<file path="src/rtl/envelope_mixer.sv">
// ============================================================================
// envelope_mixer
//
// Polyphonic envelope mixer. Each voice runs its own attack / sustain /
// release envelope, expressed as a right-shift attenuation "sh" applied to its
// sample. Voice contributions are summed at full precision and averaged over
// the voice count into a registered output.
//
// Ports:
//   clk      in   1               sole clock, all state on posedge
//   reset    in   1               synchronous, active-high
//   samples  in   VOICES*WIDTH    unsigned voice samples, voice v at [v*WIDTH +: WIDTH]
//   gate     in   VOICES          per-voice key-held flag
//   wave     out  WIDTH           registered average of attenuated voices
//   active   out  VOICES          bit v high while voice v is not IDLE
// ============================================================================
module envelope_mixer #(
    parameter int VOICES      = 4,
    parameter int WIDTH       = 8,
    parameter int STEP_CYCLES = 2500000,
    parameter int MAX_SHIFT   = 8
) (
    input  logic                      clk,
    input  logic                      reset,
    input  logic [VOICES*WIDTH-1:0]   samples,
    input  logic [VOICES-1:0]         gate,
    output logic [WIDTH-1:0]          wave,
    output logic [VOICES-1:0]         active
);

    localparam int LOG_V = $clog2(VOICES);
    localparam int SUM_W = WIDTH + LOG_V;
    localparam int SH_W  = $clog2(MAX_SHIFT + 1);
    localparam int CNT_W = $clog2(STEP_CYCLES);

    localparam logic [SH_W-1:0]  SH_MAX   = SH_W'(MAX_SHIFT);
    localparam logic [SH_W-1:0]  SH_ONE   = SH_W'(1);
    localparam logic [CNT_W-1:0] CNT_LAST = CNT_W'(STEP_CYCLES - 1);
    localparam logic [CNT_W-1:0] CNT_ONE  = CNT_W'(1);

    typedef enum logic [1:0] {
        ST_IDLE    = 2'd0,
        ST_ATTACK  = 2'd1,
        ST_SUSTAIN = 2'd2,
        ST_RELEASE = 2'd3
    } voice_state_t;

    logic [WIDTH-1:0] contrib [VOICES];

    generate
        for (genvar gi = 0; gi < VOICES; gi++) begin : g_voice
            voice_state_t     state_reg, state_next;
            logic [SH_W-1:0]  sh_reg, sh_next;
            logic [CNT_W-1:0] cnt_reg, cnt_next;
            logic [WIDTH-1:0] sample;
            logic [WIDTH-1:0] contrib_v;
            logic             active_v;

            assign sample = samples[gi*WIDTH +: WIDTH];

            // State register
            always_ff @(posedge clk) begin
                if (reset) begin
                    state_reg <= ST_IDLE;
                    sh_reg    <= SH_MAX;
                    cnt_reg   <= '0;
                end else begin
                    state_reg <= state_next;
                    sh_reg    <= sh_next;
                    cnt_reg   <= cnt_next;
                end
            end

            // Next-state logic. A gate change always wins over a step landing
            // on the same cycle, so the level is frozen at the moment of the
            // transition. The shift updates saturate, which also covers the
            // corner cases of retriggering at sh=0 or releasing at sh=MAX.
            always_comb begin
                state_next = state_reg;
                sh_next    = sh_reg;
                cnt_next   = cnt_reg;
                case (state_reg)
                    ST_IDLE: begin
                        sh_next  = SH_MAX;
                        cnt_next = '0;
                        if (gate[gi]) begin
                            state_next = ST_ATTACK;
                        end
                    end
                    ST_ATTACK: begin
                        if (!gate[gi]) begin
                            state_next = ST_RELEASE;
                            cnt_next   = '0;
                        end else if (cnt_reg == CNT_LAST) begin
                            cnt_next = '0;
                            if (sh_reg <= SH_ONE) begin
                                sh_next    = '0;
                                state_next = ST_SUSTAIN;
                            end else begin
                                sh_next = sh_reg - SH_ONE;
                            end
                        end else begin
                            cnt_next = cnt_reg + CNT_ONE;
                        end
                    end
                    ST_SUSTAIN: begin
                        sh_next  = '0;
                        cnt_next = '0;
                        if (!gate[gi]) begin
                            state_next = ST_RELEASE;
                        end
                    end
                    ST_RELEASE: begin
                        if (gate[gi]) begin
                            state_next = ST_ATTACK;
                            cnt_next   = '0;
                        end else if (cnt_reg == CNT_LAST) begin
                            cnt_next = '0;
                            if (sh_reg >= SH_MAX - SH_ONE) begin
                                sh_next    = SH_MAX;
                                state_next = ST_IDLE;
                            end else begin
                                sh_next = sh_reg + SH_ONE;
                            end
                        end else begin
                            cnt_next = cnt_reg + CNT_ONE;
                        end
                    end
                    default: begin
                        state_next = ST_IDLE;
                        sh_next    = SH_MAX;
                        cnt_next   = '0;
                    end
                endcase
            end

            // Outputs come straight from the registered state. A shift of
            // WIDTH (the silent level when MAX_SHIFT = WIDTH) yields zero.
            always_comb begin
                active_v  = (state_reg != ST_IDLE);
                contrib_v = '0;
                if (state_reg != ST_IDLE) begin
                    contrib_v = sample >> sh_reg;
                end
            end

            assign active[gi]   = active_v;
            assign contrib[gi]  = contrib_v;
        end
    endgenerate

    // Full-precision sum: VOICES values of WIDTH bits cannot exceed
    // WIDTH + log2(VOICES) bits.
    logic [SUM_W-1:0] sum_next;
    logic [WIDTH-1:0] wave_reg;

    always_comb begin
        sum_next = '0;
        for (int v = 0; v < VOICES; v++) begin
            sum_next = sum_next + SUM_W'(contrib[v]);
        end
    end

    // Dropping the low log2(VOICES) bits is the exact average.
    always_ff @(posedge clk) begin
        if (reset) begin
            wave_reg <= '0;
        end else begin
            wave_reg <= sum_next[SUM_W-1 -: WIDTH];
        end
    end

    assign wave = wave_reg;

endmodule

</file>
<file path="config.mk">
export PLATFORM = ihp-sg13g2
export DESIGN_NAME = envelope_mixer
export DESIGN_NICKNAME = d
export VERILOG_FILES = /design/src/rtl/envelope_mixer.sv
export SDC_FILE = /design/constraint.sdc
export NUM_CORES = 1
export LEC_CHECK = 0
export ABC_AREA = 1
export BUFFER_PORTS_ARGS = -buffer_cell sg13g2_buf_2
export CAP_MARGIN = 10
export CELL_PAD_IN_SITES_DETAIL_PLACEMENT = 1
export CELL_PAD_IN_SITES_GLOBAL_PLACEMENT = 1
export CORE_MARGIN = 24
export CORE_UTILIZATION = 52
export CTS_CLUSTER_DIAMETER = 200
export DETAILED_ROUTE_END_ITERATION = 8
export PLACE_DENSITY = 0.95
export SYNTH_ARGS = -nofsm -noshare
export SYNTH_HDL_FRONTEND = slang
export SYNTH_SLANG_ARGS = --single-unit
</file>
<file path="constraint.sdc">
create_clock -name clk -period 4.68 [get_ports clk]
set_clock_uncertainty 0.1 [all_clocks]
set_input_delay 0.234 -clock clk [delete_from_list [all_inputs] [get_ports clk]]
set_output_delay 0.234 -clock clk [all_outputs]
set_load 0.05 [all_outputs]
</file>
Yosys cells after proc, flatten, opt, wreduce, memory -nomap -nowiden
Cells that the tools add are included.
- input port bits: 38
- flip-flop bits (word level): 120
- ROM bits: 0
- logic and storage cells: 200
- RAM bits: 0
- memories: 0
- latch bits: 0
- reductions and logical operators: 20
- bitwise logic cells: 0
- multiply operators: 0
- add/subtract/negate cells: 15
- mux-type cells: 84
- magnitude comparators: 8
- shift-type cells: 4
- equal/unequal tests: 56
- div/mod/pow operators: 0
- operators by type and width (operator ; number):
    $mux W22 ; 12
    $pmux W22 S3 ; 4
    $mux W4 ; 24
    $add A22 B1 Y22 const B ; 4
    $eq A22 B22 Y1 const B ; 4
    $mux W2 ; 32
    $pmux W4 S4 ; 4
    $ne A2 B2 Y1 const B ; 24
    $ne A3 B3 Y1 const B ; 16
    $mux W8 ; 4
    $pmux W2 S4 ; 4
    $shr A8 B4 Y8 ; 4
    $reduce_and A6 Y1 ; 4
    $add A4 B1 Y4 const B ; 4
    $eq A2 B2 Y1 const B ; 8
    $ge A4 B3 Y1 const B ; 4
    $le A4 B1 Y1 const B ; 4
    $reduce_and A4 Y1 ; 4
    $sub A4 B1 Y4 const B ; 4
    $add A10 B8 Y10 ; 1
    $add A9 B8 Y10 ; 1
    $add A8 B8 Y9 ; 1
    $eq A2 B1 Y1 const B ; 4
    $logic_not A2 Y1 ; 4
    other kinds (2) ; 8

Logic depth before layout (Yosys ltp)
Gate-level depths: netlist (run 1).
- word-level depth: 5
- mapped depth: 30
- gate-level depth less buffers: 30

Least setup slack after synthesis (run 1)
OpenSTA, ideal clock, no wires.
- path kind: register -> register
- start: register g_voice[1].state_reg[1]
- end: register wave_reg[6] (netlist: wave[6])
- setup time: 118 ps
- path slack: 2588 ps
- buffers on the path: 1
- stages on the path, launching flop included: 20
- data arrival time: 1874 ps
- path through: dfrbpq_1 buf_4 nor2_2 nor3_1 nand3_1 xor2_1 xnor2_1 xor2_1 xor2_1 xor2_1 nand2_2 nand2_2 nand2_2 nand2_2 nand2_2 nand2_2 nand2_2 nand2_2 nand2b_2 nor2b_2
- cells in the longest elaborated chain, start to end: 5
- ends and longest elaborated chain (item ; line ; source):
    start: declaration ; 52 ; voice_state_t state_reg, state_next;
    start signal: assignment ; 68 ; state_reg <= state_next;
    $reduce_bool A2 Y1 ; 142 ; if (state_reg != ST_IDLE) begin
    $mux W8 ; 142 ;
    $add A8 B8 Y9 ; 160 ; sum_next = sum_next + SUM_W'(contrib[v]);
    $add A9 B8 Y10 ; 160 ;
    $add A10 B8 Y10 ; 160 ;
    end signal: assignment ; 169 ; wave_reg <= sum_next[SUM_W-1 -: WIDTH];
    end: declaration ; 155 ; logic [WIDTH-1:0] wave_reg;
Every way passes these cells.
A chain may end at the register's enable or synchronous reset.

Worst setup path after layout (run 1)
- start: register g_voice[0].sh_reg[0]
- end: register wave_reg[6] (netlist: wave[6])
- cells in the longest elaborated chain, start to end: 5
- ends and longest elaborated chain (item ; line ; source):
    start: declaration ; 53 ; logic [SH_W-1:0] sh_reg, sh_next;
    start signal: assignment ; 69 ; sh_reg <= sh_next;
    $shr A8 B4 Y8 ; 143 ; contrib_v = sample >> sh_reg;
    $mux W8 ; 142 ;
    $add A8 B8 Y9 ; 160 ;
    $add A9 B8 Y10 ; 160 ;
    $add A10 B8 Y10 ; 160 ;
Every way passes these cells.

==> results of run 1 <==
-- worst paths after layout --
path                                             from                 endpoint  slack [ns]  depth (start not counted)
worst max-delay path             g_voice[0].sh_reg[0]                  wave[6]        2.02                         30
worst min-delay path                          gate[3]  g_voice[3].state_reg[0]        0.12                          4
worst max register to register   g_voice[0].sh_reg[0]                  wave[6]        2.02                         30
worst min register to register  g_voice[2].cnt_reg[0]    g_voice[2].cnt_reg[0]        0.18                          1
-- kinds of logic after synthesis --
kind of cell | after synthesis | share of synthesized area (%)
AO/OA/AOI/OAI | 147 | 9.52
XOR/XNOR | 36 | 3.58
buffers and inverters | 173 | 8.98
flip-flops | 120 | 40.2
multiplexers | 6 | 0.745
other | 1 | 0.0497
AND/OR/NAND/NOR | 627 | 36.9
-- Yosys cell counts, types with 4 or more instances --
| library cell | count | area share (%) |
|---|---|---|
| nand3_1 | 54 | 3.4 |
| inv_1 | 111 | 4.1 |
| xor2_1 | 20 | 2.0 |
| nor2_2 | 29 | 2.2 |
| inv_2 | 27 | 1.3 |
| mux2_1 | 6 | 0.74 |
| nor2_1 | 151 | 7.5 |
| inv_4 | 5 | 0.37 |
| nand2_1 | 167 | 8.3 |
| nor3_1 | 90 | 5.6 |
| a22oi_1 | 7 | 0.52 |
| a21o_1 | 5 | 0.43 |
| nor2b_1 | 16 | 0.99 |
| nor4_1 | 5 | 0.37 |
| xnor2_1 | 16 | 1.6 |
| nand2_2 | 65 | 4.8 |
| nand2b_1 | 20 | 1.2 |
| nand4_1 | 6 | 0.45 |
| dfrbpq_1 | 120 | 40 |
| nor2b_2 | 10 | 0.87 |
| buf_8 | 4 | 0.65 |
| buf_1 | 14 | 0.70 |
| a21oi_1 | 73 | 4.5 |
| o21ai_1 | 57 | 3.5 |
-- metrics by stage --
step           power (mW)  worst slack (ns)  util, %
6_report             3.70              2.02     63.2
5_1_grt              3.85              1.77     63.2
4_1_cts              3.70              2.04     63.2
3_5_place_dp         2.21              2.07     57.4
3_3_place_gp         2.19              2.27     57.4
2_1_floorplan        2.09              2.59        -
-- layer usage --
layer	vias to the layer above	GRT usage, %	routed length, um
Metal1	3970	-	-
Metal2	3783	29.1	20000
Metal3	345	13.1	12600
Metal4	3	0.720	2360
Metal5	-	0	4
-- layout make-up --
type | count | area, um2
Multi-Input combinational cell | 816 | 7420
Tie cell | 120 | 871
Fill cell | 1958 | 10000
Timing Repair Buffer | 67 | 584
Inverter | 146 | 909
Sequential cell | 120 | 5880
Clock buffer | 49 | 1500
Clock inverter | 8 | 43.5
-- power groups by stage --
stage / combinational [mW] / sequential, mW / clock [mW]
floorplan: 0.541 / 1.55 / 0
global placement: 0.631 / 1.56 / 0
detailed placement: 0.651 / 1.56 / 0
CTS: 0.690 / 1.55 / 1.46
global route: 0.772 / 1.56 / 1.52
finish: 0.700 / 1.55 / 1.45
-- worst reg2reg max path: cells and delay by family, from the launching register on --
| kind | cells | stage delay (ns) |
|---|---|---|
| buf+inv | 5 | 0.52 |
| compound gates | 3 | 0.43 |
| simple gates | 22 | 1.27 |
| flops | 1 | 0.22 |
==> reports/qor.yml, run 1 <==
pwr:
  p_leak_nw: 555
  power.density_nw_per_um2: 215
  power_frac_comb_pct: 18.9
  switching_power_mw: 0.980
  ir_worst_vdd_mv: 4.16
  p_clk_share_pct: 39.2
  p_int_mw: 2.72
  seqPwrFrac_pct: 41.9
  p_sw_share_pct: 26.4
placed_design:
  place_congestion: 0.475
  place_area_um2: 15600
  dp_hpwl_um: 21900
  portBuffers: 49
  dp_cells: 1268
detailed_routing:
  firstDrtPassIters: 5
  via_count: 8101
  wire_per_inst_um: 26.3
  drt_iter0_markers: 517
  vias_per_cell: 6.11
  wl_um: 34900
  ant_nets: 0
  drc: 0
grt:
  antenna_found_initial: 0
  grt_pass1_wl_um: 55600
  grt_pass1_vias: 8252
  grt_max_degree: 17
  grt_usage_pct: 10.3
  overflow: 0
critical_path:
  worstSetupPathType: "flip-flop to flip-flop"
  end_kind: "flip-flop"
  crit_slowest_cell: "dfrbpq_1"
  crit_top_cell: "nand2_2"
  start_kind: "flip-flop"
  arrival_ns: 2.81
  crit_fanout: 6
  slowest_delay_ns: 0.22
  critical_path_buf_inv_count: 5
  crit_family: "simple AND/OR/NAND/NOR gates"
  cp.required_ns: 4.83
floorplan:
  die_h_um: 216
  pin_count: 50
  die-area_um2: 46500
  n_tap_cell: 0
  initial_core_util_pct: 53.7
  row_count: 43
  core_area_um2: 27200
  die-width_um: 216
logic_synthesis:
  yosysSeqAreaShare_pct: 40.2
  synth_flop_cell: "dfrbpq_1"
  netlist_area_um2: 14600
  syn_inst: 1110
  syn_avg_cell_area_um2: 13.2
  yosysWarnings: 1
  ys_ff_latch: 120
  yosysUniqueCellTypes: 39
clock_network:
  clk_latency_ns: 0.37
  postCtsResizedCells: 0
  cts.reportedPaths.clkPinSlew_ns: 0.03
  cts-hold-fix-buffers: 1
  cts_htree_levels: 5
  cts_root_buf: "buf_8"
  cts_setup_buffers: 0
  numClockSinks: 120
  cts_tree: "done"
  cts_buffer_depth: 3
  cts_buffers: 49
timing:
  slew_headroom_pct: 87.5
  drv_fanout: 1
  tns_ns: 0
  fin_crit_sh_pct: 56.9
  rsz0062_at_grt: "no"
  setup_viol: 0
  whs_ns: 0.121
  finalMaxSlewViolations: 0
  min_period_ns: 2.66
  final_hold_viol_count: 0
  worstMarginPinSlew_ns: 0.313
  timing.fmax_mhz: 376
cells_and_area:
  layout-drive-gt1-share_pct: 18.6
  layout_commonest_cell: "nand2_1"
  layout_common_cells: "167 x nand2_1, 151 x nor2_1, 120 x dfrbpq_1, 120 x tiehi, 119 x inv_1"
  largest_reg_flops: 88
  diodes: 0
  final_area_um2: 17200
  fin_nets: 1358
  fin_cells: 1326
  area_growth_pct: 17.7
hold_path:
  hold_path.class: "primary input to flip-flop"
outcome:
  violations: "max-fanout violations"
  status: "complete, but fails checks"
flow_run:
  cap_violations: 0
No activity file was read; power rests on OpenSTA's default activity.
==> inputs of run 2 (changes only) <==
--- a/config.mk
+++ b/config.mk
@@ -11,10 +11,10 @@
 export CELL_PAD_IN_SITES_DETAIL_PLACEMENT = 1
 export CELL_PAD_IN_SITES_GLOBAL_PLACEMENT = 1
 export CORE_MARGIN = 24
-export CORE_UTILIZATION = 52
+export CORE_UTILIZATION = 48
 export CTS_CLUSTER_DIAMETER = 200
 export DETAILED_ROUTE_END_ITERATION = 8
-export PLACE_DENSITY = 0.95
+export PLACE_DENSITY = 0.89
 export SYNTH_ARGS = -nofsm -noshare
 export SYNTH_HDL_FRONTEND = slang
 export SYNTH_SLANG_ARGS = --single-unit
==> constraint.sdc (replaced) <==
create_clock -name clk -period 2.5 [get_ports clk]
set_clock_uncertainty 0.1 [all_clocks]
set_input_delay 0.125 -clock clk [delete_from_list [all_inputs] [get_ports clk]]
set_output_delay 0.125 -clock clk [all_outputs]
set_load 0.05 [all_outputs]
==> run 2 against run 1 <==
  * The flow still finishes with violations (max-fanout violations)
  * Routed wire length fell by 16%
  * Critical path depth fell by 8
  * Sequential share of layout area fell by 0.64 points
  * Non-clock buffer count rose by 30
  * Fmax rose by 9.5%
  * Via count fell by 9.0%
  * Worst setup slack got worse by 1.9 ns
  * Power rose by 85%
  * Core utilization fell by 4.0 points
  * Flip-flop and latch count did not move
  * Cell count rose by 2.3%
  * Global-route usage fell by 2.4 points
  * Largest cell class unchanged
  * Highest routed layer unchanged
==> reports/qor.yml, run 2 (synthesized netlist as in run 1, its figures left out) <==
outcome:
  status: "complete, but fails checks"
  violations: "max-fanout violations"
critical_path:
  r2r_cells: 22  # -27%
  cp.required_ns: 2.65  # -2.18 ns
  slowest_delay_ns: 0.32  # +0.10 ns
  start_kind: "flip-flop"
  crit_fanout: 8  # +2
  worstSetupPathType: "flip-flop to flip-flop"
  end_kind: "flip-flop"
  crit_family: "XOR/XNOR gates"
  crit_slowest_cell: "dfrbpq_1"
  arrival_ns: 2.58  # -0.23 ns
  setup.worst_path.end: "wave[6]"
  regToRegSetupSlack_ns: 0.07  # -1.95 ns
  crit_top_cell: "nand2_2"
  crit_path_cell_trace: "inv_8, nand3_1, buf_4, nor2_2, o21ai_1, xor2_1, xnor2_1, xnor2_1, xnor2_1, xnor2_1, nand2_2, nand2_2, nand2_2, nand2_2, nand2_2, nand2_2, nand2_2, nand2_2, nand2_2, nand2_2, nand2b_2, nor2b_2"
  r2r-end: "wave[6]"
  critical_path_buf_inv_count: 2  # -3
  crit_cells: 22  # -27%
  rr_startpoint: "g_voice[1].sh_reg[1]"
  worstSetupStartpoint: "g_voice[1].sh_reg[1]"
pwr:
  seqPwrFrac_pct: 42.5  # +0.6 points
  p_clk_share_pct: 38.8  # -0.4 points
  p_int_mw: 5.13  # +88%
  p_leak_nw: 690  # +24%
  switching_power_mw: 1.74  # +77%
  ir_worst_vdd_mv: 7.39  # +78%
  power.density_nw_per_um2: 391  # +82%
  total_power_mw: 6.87  # +85%
  p_sw_share_pct: 25.3  # -1.2 points
  power_frac_comb_pct: 18.8  # about the same
detailed_routing:
  vias_per_cell: 5.44  # -11%
  wire_per_inst_um: 21.7  # -17%
  via_count: 7371  # -9.0%
  drt_iter0_markers: 259  # -50%
  drc: 0  # unchanged
  ant_nets: 0  # unchanged
  wl_um: 29400  # -16%
  firstDrtPassIters: 4  # -1
clock_network:
  clk_latency_ns: 0.37  # about the same
  cts.reportedPaths.clkPinSlew_ns: 0.02  # about the same
  cts_buffers: 49  # unchanged
  cts_buffer_depth: 3  # unchanged
  numClockSinks: 120  # unchanged
  cts_tree: "done"
  cts_root_buf: "buf_8"
  cts_htree_levels: 5  # unchanged
timing:
  fin_crit_sh_pct: 97.3  # +40 points
  drv_fanout: 1  # unchanged
  rsz0062_at_grt: "yes"
  whs_ns: 0.0730  # -0.0475 ns
  final_hold_viol_count: 0  # unchanged
  worstMarginPinSlew_ns: 0.302  # -0.0113 ns
  slew_headroom_pct: 88.0  # +0.45 points
  finalMaxSlewViolations: 0  # unchanged
  timing.fmax_mhz: 411  # +9.5%
  min_period_ns: 2.43  # -0.230 ns
  setup_viol: 0  # unchanged
placed_design:
  portBuffers: 49  # unchanged
  dp_cells: 1270  # +0.16%
  dp_hpwl_um: 22100  # +0.75%
  place_congestion: 0.486  # +2.3%
grt:
  overflow: 0  # unchanged
  grt_pass1_wl_um: 46700  # -16%
  grt_max_degree: 17  # unchanged
  grt_usage_pct: 7.89  # -2.4 points
  grt_pass1_vias: 7677  # -7.0%
  antenna_found_initial: 0  # unchanged
cells_and_area:
  layout-drive-gt1-share_pct: 20.0  # +1.4 points
  area_growth_pct: 20.1
  layout_commonest_cell: "nand2_1"
  fin_cells: 1356  # +2.3%
  diodes: 0  # unchanged
  largest_reg_flops: 88  # unchanged
  fin_nets: 1388  # +2.2%
  layout_common_cells: "159 x nand2_1, 148 x nor2_1, 120 x tiehi, 119 x inv_1, 116 x dfrbpq_1"
floorplan:
  initial_core_util_pct: 49.3  # -4.4 points
  die-area_um2: 49500  # +6.4%
  die-width_um: 222  # +3.2%
  n_tap_cell: 0  # unchanged
  pin_count: 50  # unchanged
  core_area_um2: 29600  # +8.8%
  row_count: 45  # +4.7%
  die_h_um: 222  # +3.2%
hold_path:
  hold_path.class: "primary input to flip-flop"
flow_run:
  cap_violations: 0  # unchanged
[run 2: routing by layer]
layer   vias up  wire (um)  track usage [%]  part of all wire (%)
Metal1     4022          -                -                     -
Metal2     3260      17300             21.1                    59
Metal3       86      11600             11.5                    40
Metal4        3        441                0                   1.5
Metal5        -         14                0                 0.048
[run 2: how the worst min path moves through the flow]
stage	startpoint	to	slack, ns	depth (start not counted)
after floorplan	g_voice[0].cnt_reg[0]	g_voice[0].cnt_reg[0]	0.16	1
after global placement	g_voice[0].cnt_reg[0]	g_voice[0].cnt_reg[0]	0.17	1
after detailed placement	g_voice[0].cnt_reg[0]	g_voice[0].cnt_reg[0]	0.17	1
after CTS	gate[1]	g_voice[1].state_reg[0]	0.05	6
after global routing	gate[0]	g_voice[0].state_reg[0]	0.08	6
final	gate[1]	g_voice[1].state_reg[0]	0.07	6
[run 2: cell type report]
class / instances / area (um2)
Sequential cell: 120 / 5890
Inverter: 146 / 909
Fill cell: 2147 / 12100
Tie cell: 120 / 871
Clock buffer: 49 / 1500
Timing Repair Buffer: 97 / 860
Multi-Input combinational cell: 816 / 7480
Clock inverter: 8 / 43.5
[run 2: per-stage QoR]
step                      setup WS, ns  TNS [ns]  cell area, um2  utilization, %
after CTS                       0.0209         0           17200            58.2
after global placement           0.188         0           15700            52.8
final                           0.0678         0           17600            59.2
after floorplan                  0.408         0           15500               -
after detailed placement        0.0418         0           15700            52.8
after global routing           -0.0956    -0.312           17600            59.2
[run 2: worst register-to-register path: stages, from the launching register on]
cell and delay [ns]:
dfrbpq_1 0.32, inv_8 0.06, nand3_1 0.06, buf_4 0.11
nor2_2 0.04, o21ai_1 0.15, xor2_1 0.19, xnor2_1 0.15
xnor2_1 0.15, xnor2_1 0.16, xnor2_1 0.16, nand2_2 0.08
nand2_2 0.05, nand2_2 0.05, nand2_2 0.04, nand2_2 0.06
nand2_2 0.04, nand2_2 0.05, nand2_2 0.04, nand2_2 0.07
nand2_2 0.05, nand2b_2 0.04, nor2b_2 0.08
[run 2: what timing repair did]
item | 4_1_cts | 5_1_grt
setup buffers | 0 | 27
hold endpoints to repair | 3 | 0
endpoints found under the setup margin | 0 | 11
hold buffers | 2 | 0
gates resized for setup | 0 | 27
[run 2: power groups by stage]
stage / clock, mW / combinational, mW / sequential, mW
2_1_floorplan: 0 / 1.01 / 2.90
3_3_place_gp: 0 / 1.19 / 2.92
3_5_place_dp: 0 / 1.22 / 2.93
4_1_cts: 2.69 / 1.25 / 2.91
5_1_grt: 2.80 / 1.44 / 2.93
6_report: 2.66 / 1.29 / 2.92
==> inputs of run 3 (changes only) <==
--- a/config.mk
+++ b/config.mk
@@ -10,7 +10,7 @@
 export CAP_MARGIN = 10
 export CELL_PAD_IN_SITES_DETAIL_PLACEMENT = 1
 export CELL_PAD_IN_SITES_GLOBAL_PLACEMENT = 1
-export CORE_MARGIN = 24
+export CORE_MARGIN = 20
 export CORE_UTILIZATION = 48
 export CTS_CLUSTER_DIAMETER = 200
 export DETAILED_ROUTE_END_ITERATION = 8
==> run 3 against run 2 <==
  * The run still ends with max-fanout violations unresolved
  * Clock power hardly changed
  * Via count is 1.3% higher
  * First-iteration DRC count is 0.39% lower
  * Clock-buffer cell count stayed put
  * Flip-flop and latch count stayed put
  * Critical path depth is 3 lower
  * Largest cell class unchanged
==> reports/qor.yml, run 3 (synthesized netlist as in run 1, its figures left out) <==
detailed_routing:
  vias_per_cell: 5.50  # +1.2%
  drt_iter0_markers: 258  # -0.39%
  wl_um: 29700  # +0.96%
  wire_per_inst_um: 21.9  # +0.89%
  via_count: 7467  # +1.3%
  drc: 0  # unchanged
  ant_nets: 0  # unchanged
  firstDrtPassIters: 5  # +1
pwr:
  power_frac_comb_pct: 18.6  # -0.2 points
  p_sw_share_pct: 25.5  # +0.19 points
  power.density_nw_per_um2: 392  # +0.28%
  seqPwrFrac_pct: 42.4  # about the same
  switching_power_mw: 1.75  # +0.96%
  p_clk_share_pct: 39.0  # +0.2 points
  ir_worst_vdd_mv: 25.7  # +250%
  p_int_mw: 5.13  # about the same
  p_leak_nw: 692  # +0.39%
outcome:
  violations: "max-fanout violations"
  status: "complete, but fails checks"
timing:
  min_period_ns: 2.38  # -0.0532 ns
  drv_fanout: 1  # unchanged
  slew_headroom_pct: 88.7  # +0.70 points
  final_hold_viol_count: 0  # unchanged
  timing.fmax_mhz: 420  # +2.2%
  tns_ns: 0  # unchanged
  setup_viol: 0  # unchanged
  whs_ns: 0.0807  # +0.00767 ns
  worstMarginPinSlew_ns: 0.284  # -0.0175 ns
  fin_crit_sh_pct: 95.2  # -2.1 points
  finalMaxSlewViolations: 0  # unchanged
floorplan:
  row_count: 45  # unchanged
  die_h_um: 214  # -3.6%
  initial_core_util_pct: 49.3  # unchanged
  die-width_um: 214  # -3.6%
  pin_count: 50  # unchanged
  core_area_um2: 29600  # unchanged
  n_tap_cell: 0  # unchanged
  die-area_um2: 46000  # -7.1%
critical_path:
  crit_top_cell: "nand2_2"
  crit_fanout: 7  # -1
  cp.required_ns: 2.66  # about the same
  crit_path_cell_trace: "nor2_2, nor3_1, nand3_1, buf_4, xor2_1, xnor2_1, xor2_1, xor2_1, xor2_1, nand2_2, nand2_2, nand2_2, nand2_2, nand2_2, nand2_2, nand2_2, nand2_2, nand2b_2, nor2b_2"
  worstSetupPathType: "flip-flop to flip-flop"
  slowest_delay_ns: 0.26  # -0.06 ns
  arrival_ns: 2.53  # -0.05 ns
  start_kind: "flip-flop"
  end_kind: "flip-flop"
  crit_slowest_cell: "dfrbpq_1"
cells_and_area:
  fin_cells: 1357  # +0.074%
  fin_nets: 1389  # +0.072%
  layout_common_cells: "161 x nand2_1, 149 x nor2_1, 120 x tiehi, 119 x inv_1, 112 x dfrbpq_1"
  final_area_um2: 17500  # about the same
  layout-drive-gt1-share_pct: 19.9  # -0.088 points
  area_growth_pct: 20.1  # about the same
  largest_reg_flops: 88  # unchanged
  utilization_pct: 59.2  # about the same
  layout_commonest_cell: "nand2_1"
  diodes: 0  # unchanged
clock_network:
  cts_buffers: 49  # unchanged
  cts_tree: "done"
  cts.reportedPaths.clkPinSlew_ns: 0.02  # about the same
  cts_root_buf: "buf_8"
  clk_latency_ns: 0.37  # about the same
  cts_buffer_depth: 3  # unchanged
  numClockSinks: 120  # unchanged
  cts_htree_levels: 5  # unchanged
grt:
  antenna_found_initial: 0  # unchanged
  grt_usage_pct: 8.64  # +0.75 points
  grt_max_degree: 17  # unchanged
  grt_pass1_vias: 7746  # +0.90%
  grt_pass1_wl_um: 47400  # +1.4%
  overflow: 0  # unchanged
placed_design:
  portBuffers: 49  # unchanged
  dp_hpwl_um: 21700  # -1.8%
  dp_cells: 1270  # unchanged
  place_congestion: 0.470  # -3.3%
  place_area_um2: 15700  # unchanged
hold_path:
  hold_path.class: "primary input to flip-flop"
flow_run:
  cap_violations: 0  # unchanged
-- run 3: power groups by stage --
stage,combinational (mW),clock [mW],sequential (mW)
2_1_floorplan,1.01,0,2.90
3_3_place_gp,1.18,0,2.92
3_5_place_dp,1.22,0,2.93
4_1_cts,1.25,2.70,2.91
5_1_grt,1.43,2.82,2.93
6_report,1.28,2.68,2.92
-- run 3: path summary, 6_finish.rpt --
check	start	to	slack [ns]	cells after the start
worst min register to register	g_voice[1].cnt_reg[0]	g_voice[1].cnt_reg[0]	0.16	1
worst max-delay path	g_voice[1].state_reg[1]	wave[6]	0.12	19
worst min-delay path	gate[1]	g_voice[1].state_reg[0]	0.08	6
worst max register to register	g_voice[1].state_reg[1]	wave[6]	0.12	19
-- run 3: metal layers --
layer	GRT usage [%]	vias to the layer above	share of wire (%)	wire (um)
Metal1	-	4027	-	-
Metal2	23.1	3325	58	17400
Metal3	12.6	113	40	11800
Metal4	0	2	1.9	566
Metal5	0	-	0.020	6
-- run 3: timing repair --
item / in CTS / in global routing
hold buffers: 2 / 0
setup buffers: 0 / 28
hold endpoints to repair: 4 / 0
gates resized for setup: 0 / 25
endpoints found under the setup margin: 0 / 8
-- run 3: cell type report --
| class | instances | area, um2 |
|---|---|---|
| Fill cell | 2167 | 12100 |
| Clock buffer | 49 | 1500 |
| Sequential cell | 120 | 5890 |
| Inverter | 146 | 909 |
| Tie cell | 120 | 871 |
| Multi-Input combinational cell | 816 | 7460 |
| Clock inverter | 8 | 43.5 |
| Timing Repair Buffer | 98 | 867 |
-- run 3: per-stage QoR --
step | setup slack [ns] | power (mW)
final | 0.121 | 6.88
after global routing | -0.0655 | 7.18
after CTS | 0.0511 | 6.86
after detailed placement | 0.0729 | 4.15
after global placement | 0.194 | 4.10
after floorplan | 0.408 | 3.91
-- run 3: worst max-delay path: cells and delay by family, from the launching register on --
family	cells	cell delay (ns)
xor gates and xnor gates	5	0.83
buffers and inverters	1	0.11
and+or+nand+nor	13	0.97
DFF	1	0.26
